## config.mk

```make
export PLATFORM = asap7
export DESIGN_NAME = stack_unit_flat
export DESIGN_NICKNAME = d
export VERILOG_FILES = /design/src/rtl/stack_unit_if.sv /design/src/rtl/stack_unit.sv /design/src/flat_wrapper.sv
export SDC_FILE = /design/constraint.sdc
export NUM_CORES = 1
export LEC_CHECK = 0
export BUFFER_PORTS_ARGS = -buffer_cell BUFx2_ASAP7_75t_R
export CORE_ASPECT_RATIO = 1.25
export CORE_MARGIN = 1.2
export CORE_UTILIZATION = 35
export CORNER = WC
export CTS_CLUSTER_SIZE = 8
export DETAILED_ROUTE_END_ITERATION = 6
export SLEW_MARGIN = 40
export SYNTH_ARGS = -nofsm -noshare
export SYNTH_HDL_FRONTEND = slang
export SYNTH_SLANG_ARGS = --single-unit
```

## constraint.sdc

```tcl
# times in ps, capacitances in fF
create_clock -name i_clk -period 1640 [get_ports i_clk]
set_input_delay 82 -clock i_clk [delete_from_list [all_inputs] [get_ports i_clk]]
set_output_delay 82 -clock i_clk [all_outputs]
set_load 0.5 [all_outputs]
```

## src/rtl/stack_unit_if.sv

```systemverilog
// rtl/stack_unit_if.sv - request/response and DataMemory bus bundle for stack_unit
interface stack_unit_if #(
    parameter int AW = 9,
    parameter int DW = 16,
    parameter int CW = 7
);
    // control-unit side
    logic          push;
    logic          pop;
    logic [DW-1:0] din;
    logic [DW-1:0] dout;
    logic          valid;
    logic          ready;
    logic          err;
    logic          full;
    logic          empty;
    logic [CW-1:0] count;

    // DataMemory side
    logic          mem_en;
    logic [AW-1:0] mem_addr;
    logic [DW-1:0] mem_in;
    logic [DW-1:0] mem_out;

    // Stack controller view
    modport slave (
        input  push, pop, din, mem_out,
        output dout, valid, ready, err, full, empty, count,
               mem_en, mem_addr, mem_in
    );

    // Control unit plus DataMemory view
    modport master (
        output push, pop, din, mem_out,
        input  dout, valid, ready, err, full, empty, count,
               mem_en, mem_addr, mem_in
    );
endinterface

```

## src/rtl/stack_unit.sv

```systemverilog
// rtl/stack_unit.sv - downward-growing operand stack controller in front of DataMemory
module stack_unit #(
    parameter int          AW         = 9,
    parameter int          DW         = 16,
    parameter logic [AW-1:0] STACK_BASE = 9'h1FF,
    parameter int          DEPTH      = 64
) (
    input  logic         i_clk,
    input  logic         i_rst,
    stack_unit_if.slave  bus
);
    localparam int CW = $clog2(DEPTH + 1);

    typedef enum logic [1:0] {
        ST_IDLE    = 2'd0,
        ST_WR      = 2'd1,
        ST_RD      = 2'd2,
        ST_RD_WAIT = 2'd3
    } state_t;

    // registered state
    state_t        r_state;
    logic [AW-1:0] r_sp;
    logic [CW-1:0] r_count;
    logic [DW-1:0] r_dout;
    logic          r_valid;
    logic          r_err;
    logic          r_mem_en;
    logic [AW-1:0] r_mem_addr;
    logic [DW-1:0] r_mem_in;

    // next-state values
    state_t        w_state_nxt;
    logic [AW-1:0] w_sp_nxt;
    logic [CW-1:0] w_count_nxt;
    logic [DW-1:0] w_dout_nxt;
    logic          w_valid_nxt;
    logic          w_err_nxt;
    logic          w_mem_en_nxt;
    logic [AW-1:0] w_mem_addr_nxt;
    logic [DW-1:0] w_mem_in_nxt;

    // status decoded from registered state only
    logic          w_full;
    logic          w_empty;
    logic          w_ready;

    assign w_full  = (r_count == CW'(DEPTH));
    assign w_empty = (r_count == '0);
    assign w_ready = (r_state == ST_IDLE);

    // Register every output and the stack bookkeeping; async reset clears mid-write enables at once
    always_ff @(posedge i_clk or posedge i_rst) begin
        if (i_rst) begin
            r_state    <= ST_IDLE;
            r_sp       <= STACK_BASE;
            r_count    <= '0;
            r_dout     <= '0;
            r_valid    <= 1'b0;
            r_err      <= 1'b0;
            r_mem_en   <= 1'b0;
            r_mem_addr <= '0;
            r_mem_in   <= '0;
        end else begin
            r_state    <= w_state_nxt;
            r_sp       <= w_sp_nxt;
            r_count    <= w_count_nxt;
            r_dout     <= w_dout_nxt;
            r_valid    <= w_valid_nxt;
            r_err      <= w_err_nxt;
            r_mem_en   <= w_mem_en_nxt;
            r_mem_addr <= w_mem_addr_nxt;
            r_mem_in   <= w_mem_in_nxt;
        end
    end

    // Next-state and output decode; requests are only looked at in IDLE
    always_comb begin
        w_state_nxt    = r_state;
        w_sp_nxt       = r_sp;
        w_count_nxt    = r_count;
        w_dout_nxt     = r_dout;
        w_valid_nxt    = 1'b0;
        w_err_nxt      = 1'b0;
        w_mem_en_nxt   = 1'b0;
        w_mem_addr_nxt = r_mem_addr;
        w_mem_in_nxt   = r_mem_in;

        unique case (r_state)
            ST_IDLE: begin
                if (bus.push && bus.pop) begin
                    // ambiguous request: reject without touching anything
                    w_err_nxt = 1'b1;
                end else if (bus.push) begin
                    if (w_full) begin
                        w_err_nxt = 1'b1;
                    end else begin
                        w_state_nxt    = ST_WR;
                        w_mem_en_nxt   = 1'b1;
                        w_mem_addr_nxt = r_sp;
                        w_mem_in_nxt   = bus.din;
                    end
                end else if (bus.pop) begin
                    if (w_empty) begin
                        w_err_nxt = 1'b1;
                    end else begin
                        // top of stack sits one above the free slot SP points at
                        w_state_nxt    = ST_RD;
                        w_mem_addr_nxt = r_sp + AW'(1);
                    end
                end
            end

            ST_WR: begin
                // memory captures the write on this edge
                w_state_nxt = ST_IDLE;
                w_sp_nxt    = r_sp - AW'(1);
                w_count_nxt = r_count + CW'(1);
            end

            ST_RD: begin
                // give DataMemory a full cycle for read data to settle
                w_state_nxt = ST_RD_WAIT;
            end

            ST_RD_WAIT: begin
                w_state_nxt = ST_IDLE;
                w_dout_nxt  = bus.mem_out;
                w_valid_nxt = 1'b1;
                w_sp_nxt    = r_sp + AW'(1);
                w_count_nxt = r_count - CW'(1);
            end

            default: begin
                w_state_nxt = ST_IDLE;
            end
        endcase
    end

    assign bus.dout     = r_dout;
    assign bus.valid    = r_valid;
    assign bus.ready    = w_ready;
    assign bus.err      = r_err;
    assign bus.full     = w_full;
    assign bus.empty    = w_empty;
    assign bus.count    = r_count;
    assign bus.mem_en   = r_mem_en;
    assign bus.mem_addr = r_mem_addr;
    assign bus.mem_in   = r_mem_in;
endmodule

```

## src/flat_wrapper.sv

```systemverilog
// flat-port wrapper written by rule: the top's interface ports become plain ports
module stack_unit_flat 
#(
    parameter int          AW         = 9,
    parameter int          DW         = 16,
    parameter logic [AW-1:0] STACK_BASE = 9'h1FF,
    parameter int          DEPTH      = 64
)
  (i_clk, i_rst, bus_push, bus_pop, bus_din, bus_mem_out, bus_dout, bus_valid, bus_ready, bus_err, bus_full, bus_empty, bus_count, bus_mem_en, bus_mem_addr, bus_mem_in);
  stack_unit_if #(.AW(AW), .DW(DW), .CW((7))) bus_i ();
  input  logic i_clk;
  input  logic i_rst;
  input wire logic [$bits(bus_i.push)-1:0] bus_push;
  input wire logic [$bits(bus_i.pop)-1:0] bus_pop;
  input wire logic [$bits(bus_i.din)-1:0] bus_din;
  input wire logic [$bits(bus_i.mem_out)-1:0] bus_mem_out;
  output wire logic [$bits(bus_i.dout)-1:0] bus_dout;
  output wire logic [$bits(bus_i.valid)-1:0] bus_valid;
  output wire logic [$bits(bus_i.ready)-1:0] bus_ready;
  output wire logic [$bits(bus_i.err)-1:0] bus_err;
  output wire logic [$bits(bus_i.full)-1:0] bus_full;
  output wire logic [$bits(bus_i.empty)-1:0] bus_empty;
  output wire logic [$bits(bus_i.count)-1:0] bus_count;
  output wire logic [$bits(bus_i.mem_en)-1:0] bus_mem_en;
  output wire logic [$bits(bus_i.mem_addr)-1:0] bus_mem_addr;
  output wire logic [$bits(bus_i.mem_in)-1:0] bus_mem_in;
  assign bus_i.push = bus_push;
  assign bus_i.pop = bus_pop;
  assign bus_i.din = bus_din;
  assign bus_i.mem_out = bus_mem_out;
  assign bus_dout = bus_i.dout;
  assign bus_valid = bus_i.valid;
  assign bus_ready = bus_i.ready;
  assign bus_err = bus_i.err;
  assign bus_full = bus_i.full;
  assign bus_empty = bus_i.empty;
  assign bus_count = bus_i.count;
  assign bus_mem_en = bus_i.mem_en;
  assign bus_mem_addr = bus_i.mem_addr;
  assign bus_mem_in = bus_i.mem_in;
  stack_unit #(.AW(AW), .DW(DW), .STACK_BASE(STACK_BASE), .DEPTH(DEPTH)) u_core (.i_clk(i_clk), .i_rst(i_rst), .bus(bus_i));
endmodule
```

==> results.sh, run 1 <==
export IMPL_power_density_nw_per_um2=3110
export IMPL_skew_ps=5.63
export IMPL_clk_pin_slew_ps=31
export IMPL_gp_congestion=0.530
export IMPL_cts_tree="built"
export IMPL_post_cts_setup_buffer_count=0
export IMPL_status="finished, final reports clean"
export IMPL_report_final_slew_viol_count=0
export IMPL_seqPwrFrac=0.400
export IMPL_core_rowCount=47
export IMPL_p_sw_frac=0.330
export IMPL_cp_start_kind="register"
export IMPL_synth_distinct_cells=34
export IMPL_setup_tns_ps=0
export IMPL_die_y_um=15.3
export IMPL_htreeDepth=3
export IMPL_worst_setup_path_type="register to register"
export IMPL_cts_root_buffer="BUFx4"
export IMPL_diodes=0
export IMPL_required_ps=1699
export IMPL_clock_sink_count=62
export IMPL_cts_resized_gates=0
export IMPL_hold_class="input pin to async pin"
export IMPL_fin_crit_ps=530
export IMPL_grt_pass1_wl_um=1490
export IMPL_grt_pass1_vias=3121
export IMPL_comb_power_share=0.459
export IMPL_first_pass_iters=3
export IMPL_io_pin_count=90
export IMPL_coreArea_um2=130
export IMPL_dieArea_um2=195
export IMPL_grt_max_degree=34
export IMPL_cp_max_fo=30
export IMPL_pre_cts_slack_ps=1111
export IMPL_postRouteAntennaNets=0
export IMPL_ys_warn_count=1
export IMPL_drive_gt1_frac=0.440
export IMPL_peakVddDrop_mv=0.843
export IMPL_period_share=0.323
export IMPL_area_growth_synth_to_final_pct=25.8
export IMPL_drc=0
export IMPL_drv_cap=0
export IMPL_syn_area_um2=46.7
export IMPL_drt_iter0_drc=79
export IMPL_numPortBuffers=89
export IMPL_mostFrequentLayoutCells="BUFx2, INVx1, DFFASRHQNx1, TIEHIx1, OA21x2"
export IMPL_vias=3260
export IMPL_crit_arrival_ps=590
export IMPL_fin_ws_ps=1110
export IMPL_maxClockFrequency_ghz=1.89
export IMPL_p_leak_nw=539
export IMPL_die_x_um=12.7
export IMPL_ys_seq_elements=62
export IMPL_hold_viol_final=0
export IMPL_clkPwrFrac=0.141
export IMPL_relSlewSlack=0.481
export IMPL_ctsHoldBuffers=0
export IMPL_p_switching_mw=0.0603
export IMPL_wl_per_cell_um=1.63
export IMPL_start_util=0.359
export IMPL_setup_viol=0
export IMPL_final_common_cell="BUFx2"
export IMPL_intPower_mw=0.122
export IMPL_synthCells=318
export IMPL_clk_latency_ps=89
export IMPL_dp_hpwl_um=685
export IMPL_worstMarginPinSlew_ps=166
export IMPL_grt_setup_unrepaired="no"
export IMPL_wl_um=922
export IMPL_grtUsageTotal=0.0596
export IMPL_cts_max_path_buffers=2
export IMPL_endpoint_kind="register"
export IMPL_nNetsFinal=502
export IMPL_cts_made_buffers=9
export IMPL_viasPerCell=5.78
export IMPL_avgSynthCellArea_um2=0.147
export IMPL_grt_overflow_total=0
export IMPL_yosysSeqAreaShare=0.503
==> stage by stage <==
stage	hold slack [ps]	utilization	std cells	area, µm²	power (mW)
6_report	21.0	0.451	564	58.8	0.183
5_1_grt	18.6	0.451	564	58.8	0.191
4_1_cts	19.1	0.449	562	58.5	0.183
3_5_place_dp	103	0.436	546	56.8	0.157
3_3_place_gp	102	0.436	546	56.7	0.157
2_1_floorplan	101	-	379	49.4	0.139
==> worst max-delay path, stage by stage, from the launching register on <==
cell	delay [ps]
DFFASRHQNx1	89
BUFx2	99
INVx1	88
OR4x2	124
INVx4	50
OA21x2	44
==> layer usage <==
metal,vias up,global-route usage,wire [µm]
M1,1248,-,-
M2,1776,0.126,357
M3,183,0.114,428
M4,53,0.0253,88
M5,0,0.0283,47
M6,0,0,0
M7,-,0,0
==> cells in the mapped netlist <==
library cell / count / area share
AND2x2: 5 / 0.0094
AND3x1: 6 / 0.011
AND4x1: 8 / 0.017
AND4x2: 3 / 0.0075
AND5x1: 3 / 0.0075
AO21x1: 17 / 0.032
AO21x2: 1 / 0.0022
AO22x1: 2 / 0.0056
AOI21x1: 1 / 0.0025
BUFx2: 7 / 0.011
BUFx3: 1 / 0.0019
BUFx4: 1 / 0.0022
BUFx4f: 1 / 0.0025
BUFx6f: 9 / 0.028
DFFASRHQNx1: 62 / 0.50
FAx1: 1 / 0.0044
INVx1: 64 / 0.060
INVx4: 1 / 0.0019
NAND2x1: 4 / 0.0075
NAND2x2: 1 / 0.0031
NOR2x1: 2 / 0.0037
OA21x2: 37 / 0.081
OAI21x1: 4 / 0.010
OAI22x1: 1 / 0.0031
OR2x2: 19 / 0.036
OR2x4: 2 / 0.0050
OR3x1: 24 / 0.045
OR4x1: 3 / 0.0066
OR4x2: 2 / 0.0050
OR5x1: 1 / 0.0025
OR5x2: 2 / 0.0056
TIEHIx1: 1 / 0.00094
XNOR2x2: 8 / 0.027
XOR2x2: 14 / 0.048
==> final timing paths <==
check                                            start                endpoint  slack, ps  cells after the start
worst max-delay path                 u_core.r_state[0]   u_core.bus.mem_in[12]       1110                      5
worst min-delay path                             i_rst    u_core.bus.mem_in[8]         21                      2
worst max register to register       u_core.r_state[0]   u_core.bus.mem_in[12]       1110                      5
worst min register to register  u_core.bus.mem_addr[2]  u_core.bus.mem_addr[2]        102                      2
max in group asynchronous                        i_rst          u_core.r_sp[6]       1418                      3
min in group i_clk                         bus_din[11]   u_core.bus.mem_in[11]         46                      3
==> cells by family after synthesis <==
logic type | count (synthesis) | synth area share
AOI/OAI and AO/OA | 63 | 0.136
xor gates and xnor gates | 22 | 0.0755
adders and majority gates | 1 | 0.00437
buffers and inverters | 84 | 0.107
DFF | 62 | 0.503
other | 1 | 0.000936
and+or+nand+nor | 85 | 0.173
==> flip-flops by register name, indices dropped and copies added (netlist names) <==
| signal | cells |
|---|---|
| u_core.bus.dout | 16 |
| u_core.bus.mem_in | 16 |
| u_core.bus.mem_addr | 9 |
| u_core.r_sp | 9 |
| u_core.bus.count | 7 |
| u_core.r_state | 2 |
| u_core.bus.err | 1 |
| u_core.bus.mem_en | 1 |
| u_core.bus.valid | 1 |
==> layout make-up <==
| type | count | area, µm² |
|---|---|---|
| clock inverters | 2 | 0.160 |
| repair buffers | 94 | 7.01 |
| fillers | 710 | 71.4 |
| well taps | 94 | 2.74 |
| multi-input cells | 171 | 18.2 |
| inverters | 65 | 2.93 |
| flip-flops and latches | 62 | 23.5 |
| tie cells | 62 | 2.71 |
| clock buffers | 14 | 1.55 |
==> power by group through the flow <==
stage | combinational [mW] | clock [mW] | sequential [mW]
after floorplan | 0.0695 | 0 | 0.0693
after global placement | 0.0827 | 0 | 0.0738
after detailed placement | 0.0832 | 0 | 0.0742
after CTS | 0.0836 | 0.0263 | 0.0732
after global routing | 0.0893 | 0.0276 | 0.0745
final | 0.0839 | 0.0257 | 0.0731
(Power assumes the default switching activity.)
==> run 2, diff against run 1 <==
Clock period 1640 ps to 525 ps, I/O delays scaled along.
==> results.sh, run 2 (synthesis results as in run 1) <==
export IMPL_r2r_start="u_core.bus.count[3]"
export IMPL_r2r_slack_ps=65
export IMPL_maxClockFrequency_ghz=2.17
export IMPL_wirelength_m2_um=371
export IMPL_cp_start_kind="register"
export IMPL_cts_made_buffers=9
export IMPL_required_ps=583
export IMPL_io_pin_count=90
export IMPL_grt_pass1_vias=3336
export IMPL_p_leak_nw=574
export IMPL_dieArea_um2=195
export IMPL_status="finished, final reports clean"
export IMPL_htreeDepth=3
export IMPL_ctsHoldBuffers=27
export IMPL_design_area_um2=61.5
export IMPL_cp_max_fo=13
export IMPL_grt_setup_unrepaired="no"
export IMPL_diodes=0
export IMPL_skew_ps=5.36
export IMPL_final_cells=603
export IMPL_drc=0
export IMPL_min_from="bus_mem_out[10]"
export IMPL_worst_path_max_delay_cell="DFFASRHQNx1"
export IMPL_clk_pin_slew_ps=30
export IMPL_fin_crit_ps=460
export IMPL_die_y_um=15.3
export IMPL_mostFrequentLayoutCells="BUFx2, INVx1, DFFASRHQNx1, TIEHIx1, OA21x2"
export IMPL_dp_cells=557
export IMPL_first_pass_iters=4
export IMPL_cts_resized_gates=0
export IMPL_whs_ps=4.68
export IMPL_nNetsFinal=544
export IMPL_report_final_slew_viol_count=0
export IMPL_pre_cts_slack_ps=70.9
export IMPL_core_rowCount=47
export IMPL_cts_root_buffer="BUFx4"
export IMPL_r2r_end="u_core.bus.mem_in[7]"
export IMPL_hold_viol_final=0
export IMPL_dr_wl_m3_um=492
export IMPL_grt_overflow_total=0
export IMPL_die_x_um=12.7
export IMPL_final_common_cell="BUFx2"
export IMPL_critical_path_cell_chain="AND4x2 -> AND4x1 -> OR4x2 -> BUFx3 -> OR2x2 -> OA21x2"
export IMPL_r2r_cells=6
export IMPL_peakVddDrop_mv=2.88
export IMPL_vias=3457
export IMPL_dp_hpwl_um=719
export IMPL_cts_tree="built"
export IMPL_area_growth_synth_to_final_pct=31.7
export IMPL_worst_setup_path_type="register to register"
export IMPL_period_share=0.877
export IMPL_grt_max_degree=43
export IMPL_worstMarginPinSlew_ps=174
export IMPL_endpoint_kind="register"
export IMPL_finalPower_mw=0.575
export IMPL_setup_tns_ps=0
export IMPL_wl_um=995
export IMPL_clock_sink_count=62
export IMPL_drive_gt1_frac=0.481
export IMPL_post_route_util=0.473
export IMPL_crit_arrival_ps=518
export IMPL_power_density_nw_per_um2=9350
export IMPL_coreArea_um2=130
export IMPL_hold_class="input pin to register"
export IMPL_wl_per_cell_um=1.65
export IMPL_setup_viol=0
export IMPL_relSlewSlack=0.456
export IMPL_postRouteAntennaNets=0
export IMPL_hold_path_end="u_core.bus.dout[10]"
export IMPL_viasPerCell=5.73
export IMPL_post_dp_cell_area_um2=57.6
export IMPL_start_util=0.359
export IMPL_post_cts_setup_buffer_count=0
export IMPL_gp_congestion=0.559
export IMPL_wl_m4_um=79
export IMPL_fin_ws_ps=64.8
export IMPL_holdPathStages=3
export IMPL_cts_max_path_buffers=2
export IMPL_drt_iter0_drc=73
export IMPL_numPortBuffers=89
export IMPL_drv_cap=0
export IMPL_cp_slowest_stage_delay_ps=111
export IMPL_grt_pass1_wl_um=1620
export IMPL_grtUsageTotal=0.0647
export IMPL_clk_latency_ps=88
## run 2: changes by cell type in the layout (fill, tap and decap cells not counted), sizes merged
cell,before,now
INV,67,66
BUF,108,148
## run 2: cell type report
class,instances,area [µm²]
clock buffer,12,1.44
clock inverter,1,0.0729
fill,685,68.7
inverter,65,2.93
multi-input combinational,171,18.2
sequential,62,23.5
tap,94,2.74
tie,62,2.71
timing repair buffer,136,9.97
## run 2: worst max-delay path by stage
stage                   startpoint              endpoint  slack, ps
3_3_place_gp   u_core.bus.count[1]   u_core.bus.count[6]         77
6_report       u_core.bus.count[3]  u_core.bus.mem_in[7]         65
2_1_floorplan    u_core.r_state[1]   u_core.bus.count[6]          2
4_1_cts        u_core.bus.count[3]  u_core.bus.mem_in[7]         63
3_5_place_dp   u_core.bus.count[3]  u_core.bus.mem_in[7]         71
5_1_grt          u_core.r_state[0]  u_core.bus.mem_in[1]         48
## run 2: worst max-delay path: cells and delay by family (launching register included)
kind	cells	cell delay (ps)
AO/OA/AOI/OAI	1	30
buffers and inverters	1	50
flip-flops	1	111
AND/OR/NAND/NOR	4	235
## run 2: report_power, final
group          internal (mW)  leakage (nW)  total, mW  switching [mW]
clock                 0.0396          25.8     0.0754          0.0357
sequential             0.190           156      0.217          0.0267
combinational          0.156           393      0.283           0.127
total                  0.385           574      0.575           0.190
## run 2: metal layers
layer,global-route usage,up-vias,part of all wire
M6,0,0,0
M1,-,1329,-
M2,0.135,1903,0.37
M7,0,-,0
M3,0.130,173,0.49
M4,0.0210,52,0.079
M5,0.0312,0,0.052
==> run 3, diff against run 2 <==
Settings changed: CTS_BUF_LIST set to BUFx2_ASAP7_75t_R.
==> results.sh, run 3 (synthesis results as in run 1) <==
export IMPL_status="finished, final reports clean"
export IMPL_area_growth_synth_to_final_pct=31.0
export IMPL_vias=3451
export IMPL_wl_per_cell_um=1.63
export IMPL_clk_pin_slew_ps=47
export IMPL_grt_pass1_vias=3378
export IMPL_p_switching_mw=0.190
export IMPL_multi_input_area_um2=18.2
export IMPL_viasPerCell=5.69
export IMPL_worstMarginPinSlew_ps=169
export IMPL_drt_iter0_drc=74
export IMPL_cts_root_buffer="BUFx2"
export IMPL_coreArea_um2=130
export IMPL_endpoint_kind="register"
export IMPL_report_final_slew_viol_count=0
export IMPL_grt_pass1_wl_um=1620
export IMPL_period_share=0.889
export IMPL_intPower_mw=0.360
export IMPL_start_util=0.359
export IMPL_grtUsageTotal=0.0643
export IMPL_setup_tns_ps=0
export IMPL_wl_um=988
export IMPL_htreeDepth=3
export IMPL_maxClockFrequency_ghz=2.14
export IMPL_grt_max_degree=43
export IMPL_crit_arrival_ps=529
export IMPL_relSlewSlack=0.471
export IMPL_clkPwrFrac=0.094
export IMPL_cts_max_path_buffers=2
export IMPL_seq_area_um2=23.5
export IMPL_dp_hpwl_um=719
export IMPL_p_sw_frac=0.345
export IMPL_fin_crit_ps=466
export IMPL_core_rowCount=47
export IMPL_cp_max_fo=13
export IMPL_gp_congestion=0.559
export IMPL_cp_startpoint="u_core.bus.count[3]"
export IMPL_drc=0
export IMPL_worst_path_max_delay_cell="DFFASRHQNx1"
export IMPL_nNetsFinal=548
export IMPL_p_leak_nw=564
export IMPL_design_area_um2=61.2
export IMPL_cts_tree="built"
export IMPL_first_pass_iters=4
export IMPL_seqPwrFrac=0.392
export IMPL_die_y_um=15.3
export IMPL_worst_setup_path_type="register to register"
export IMPL_hold_class="input pin to register"
export IMPL_power_density_nw_per_um2=9000
export IMPL_numPortBuffers=89
export IMPL_mostFrequentLayoutCells="BUFx2, INVx1, DFFASRHQNx1, TIEHIx1, OA21x2"
export IMPL_drv_cap=0
export IMPL_io_pin_count=90
export IMPL_setup_viol=0
export IMPL_cp_start_kind="register"
export IMPL_min_from="bus_din[8]"
export IMPL_die_x_um=12.7
export IMPL_grt_setup_unrepaired="no"
export IMPL_post_dp_cell_area_um2=57.6
export IMPL_comb_power_share=0.514
export IMPL_r2r_start="u_core.bus.count[3]"
export IMPL_cp_slowest_stage_delay_ps=117
export IMPL_dieArea_um2=195
export IMPL_critical_path_cell_chain="AND4x2 -> AND4x1 -> OR4x2 -> BUFx3 -> OR2x2 -> OA21x2"
export IMPL_skew_ps=8.35
export IMPL_final_common_cell="BUFx2"
export IMPL_fillCellCount=674
export IMPL_clk_latency_ps=92
export IMPL_cts_made_buffers=9
export IMPL_peakVddDrop_mv=2.64
export IMPL_grt_overflow_total=0
export IMPL_required_ps=588
export IMPL_diodes=0
export IMPL_postRouteAntennaNets=0
export IMPL_drive_gt1_frac=0.485
export IMPL_clock_sink_count=62
export IMPL_hold_viol_final=0
-- run 3: cell types whose count changed in the layout (fill, tap and decap cells not counted) --
cell and change:
BUFx4 -9, BUFx2 +13, INVx2 +3, BUFx8 -3
-- run 3: power groups by stage --
stage / Combinational, mW / Sequential [mW] / Clock (mW)
3_3_place_gp: 0.279 / 0.219 / 0
3_5_place_dp: 0.282 / 0.219 / 0
6_report: 0.283 / 0.216 / 0.0516
4_1_cts: 0.286 / 0.216 / 0.0536
5_1_grt: 0.301 / 0.219 / 0.0570
2_1_floorplan: 0.217 / 0.216 / 0
-- run 3: layout make-up --
cell class | instances | share of cell area
sequential | 62 | 0.384
tap | 94 | 0.0448
timing repair buffer | 140 | 0.168
tie | 62 | 0.0443
multi-input combinational | 171 | 0.297
clock inverter | 4 | 0.00405
clock buffer | 9 | 0.0107
inverter | 65 | 0.0479
-- run 3: timing repair --
item / in CTS / in global routing
setup buffers: 0 / 0
gates resized for setup: 0 / 0
endpoints found under the hold margin: 75 / 2
hold buffers: 35 / 2
-- run 3: worst max-delay path: cells and delay by family (launching register included) --
kind / cells / cell delay, ps
simple gates: 4 / 236
flops: 1 / 117
buf+inv: 1 / 50
compound gates: 1 / 30
-- run 3: worst paths after layout --
path	endpoint	slack [ps]	depth (start not counted)
hold reg to reg	u_core.bus.mem_addr[2]	102	2
max in group asynchronous	u_core.bus.mem_en	340	5
min in group asynchronous	u_core.bus.dout[9]	16	4
setup / recovery	u_core.bus.mem_in[7]	59	6
hold / removal	u_core.bus.mem_in[8]	10	4
setup reg to reg	u_core.bus.mem_in[7]	59	6
-- run 3: per-stage QoR --
stage                     setup slack, ps  total power [mW]  cells  hold slack (ps)  utilization
after floorplan                      2.21             0.433    379             62.4            -
after global placement               77.0             0.498    557             87.4        0.442
after detailed placement             70.9             0.501    557             75.9        0.442
after CTS                            58.7             0.556    605             4.38        0.469
after global routing                 45.5             0.578    607            0.315        0.470
final                                58.5             0.551    607             9.88        0.470
-- run 3: per-layer routing --
metal | vias to the layer above | global-route usage | wire length, µm
M1 | 1337 | - | -
M2 | 1891 | 0.134 | 365
M3 | 172 | 0.130 | 492
M4 | 51 | 0.0235 | 87
M5 | 0 | 0.0264 | 42
M6 | 0 | 0 | 0
M7 | - | 0 | 0
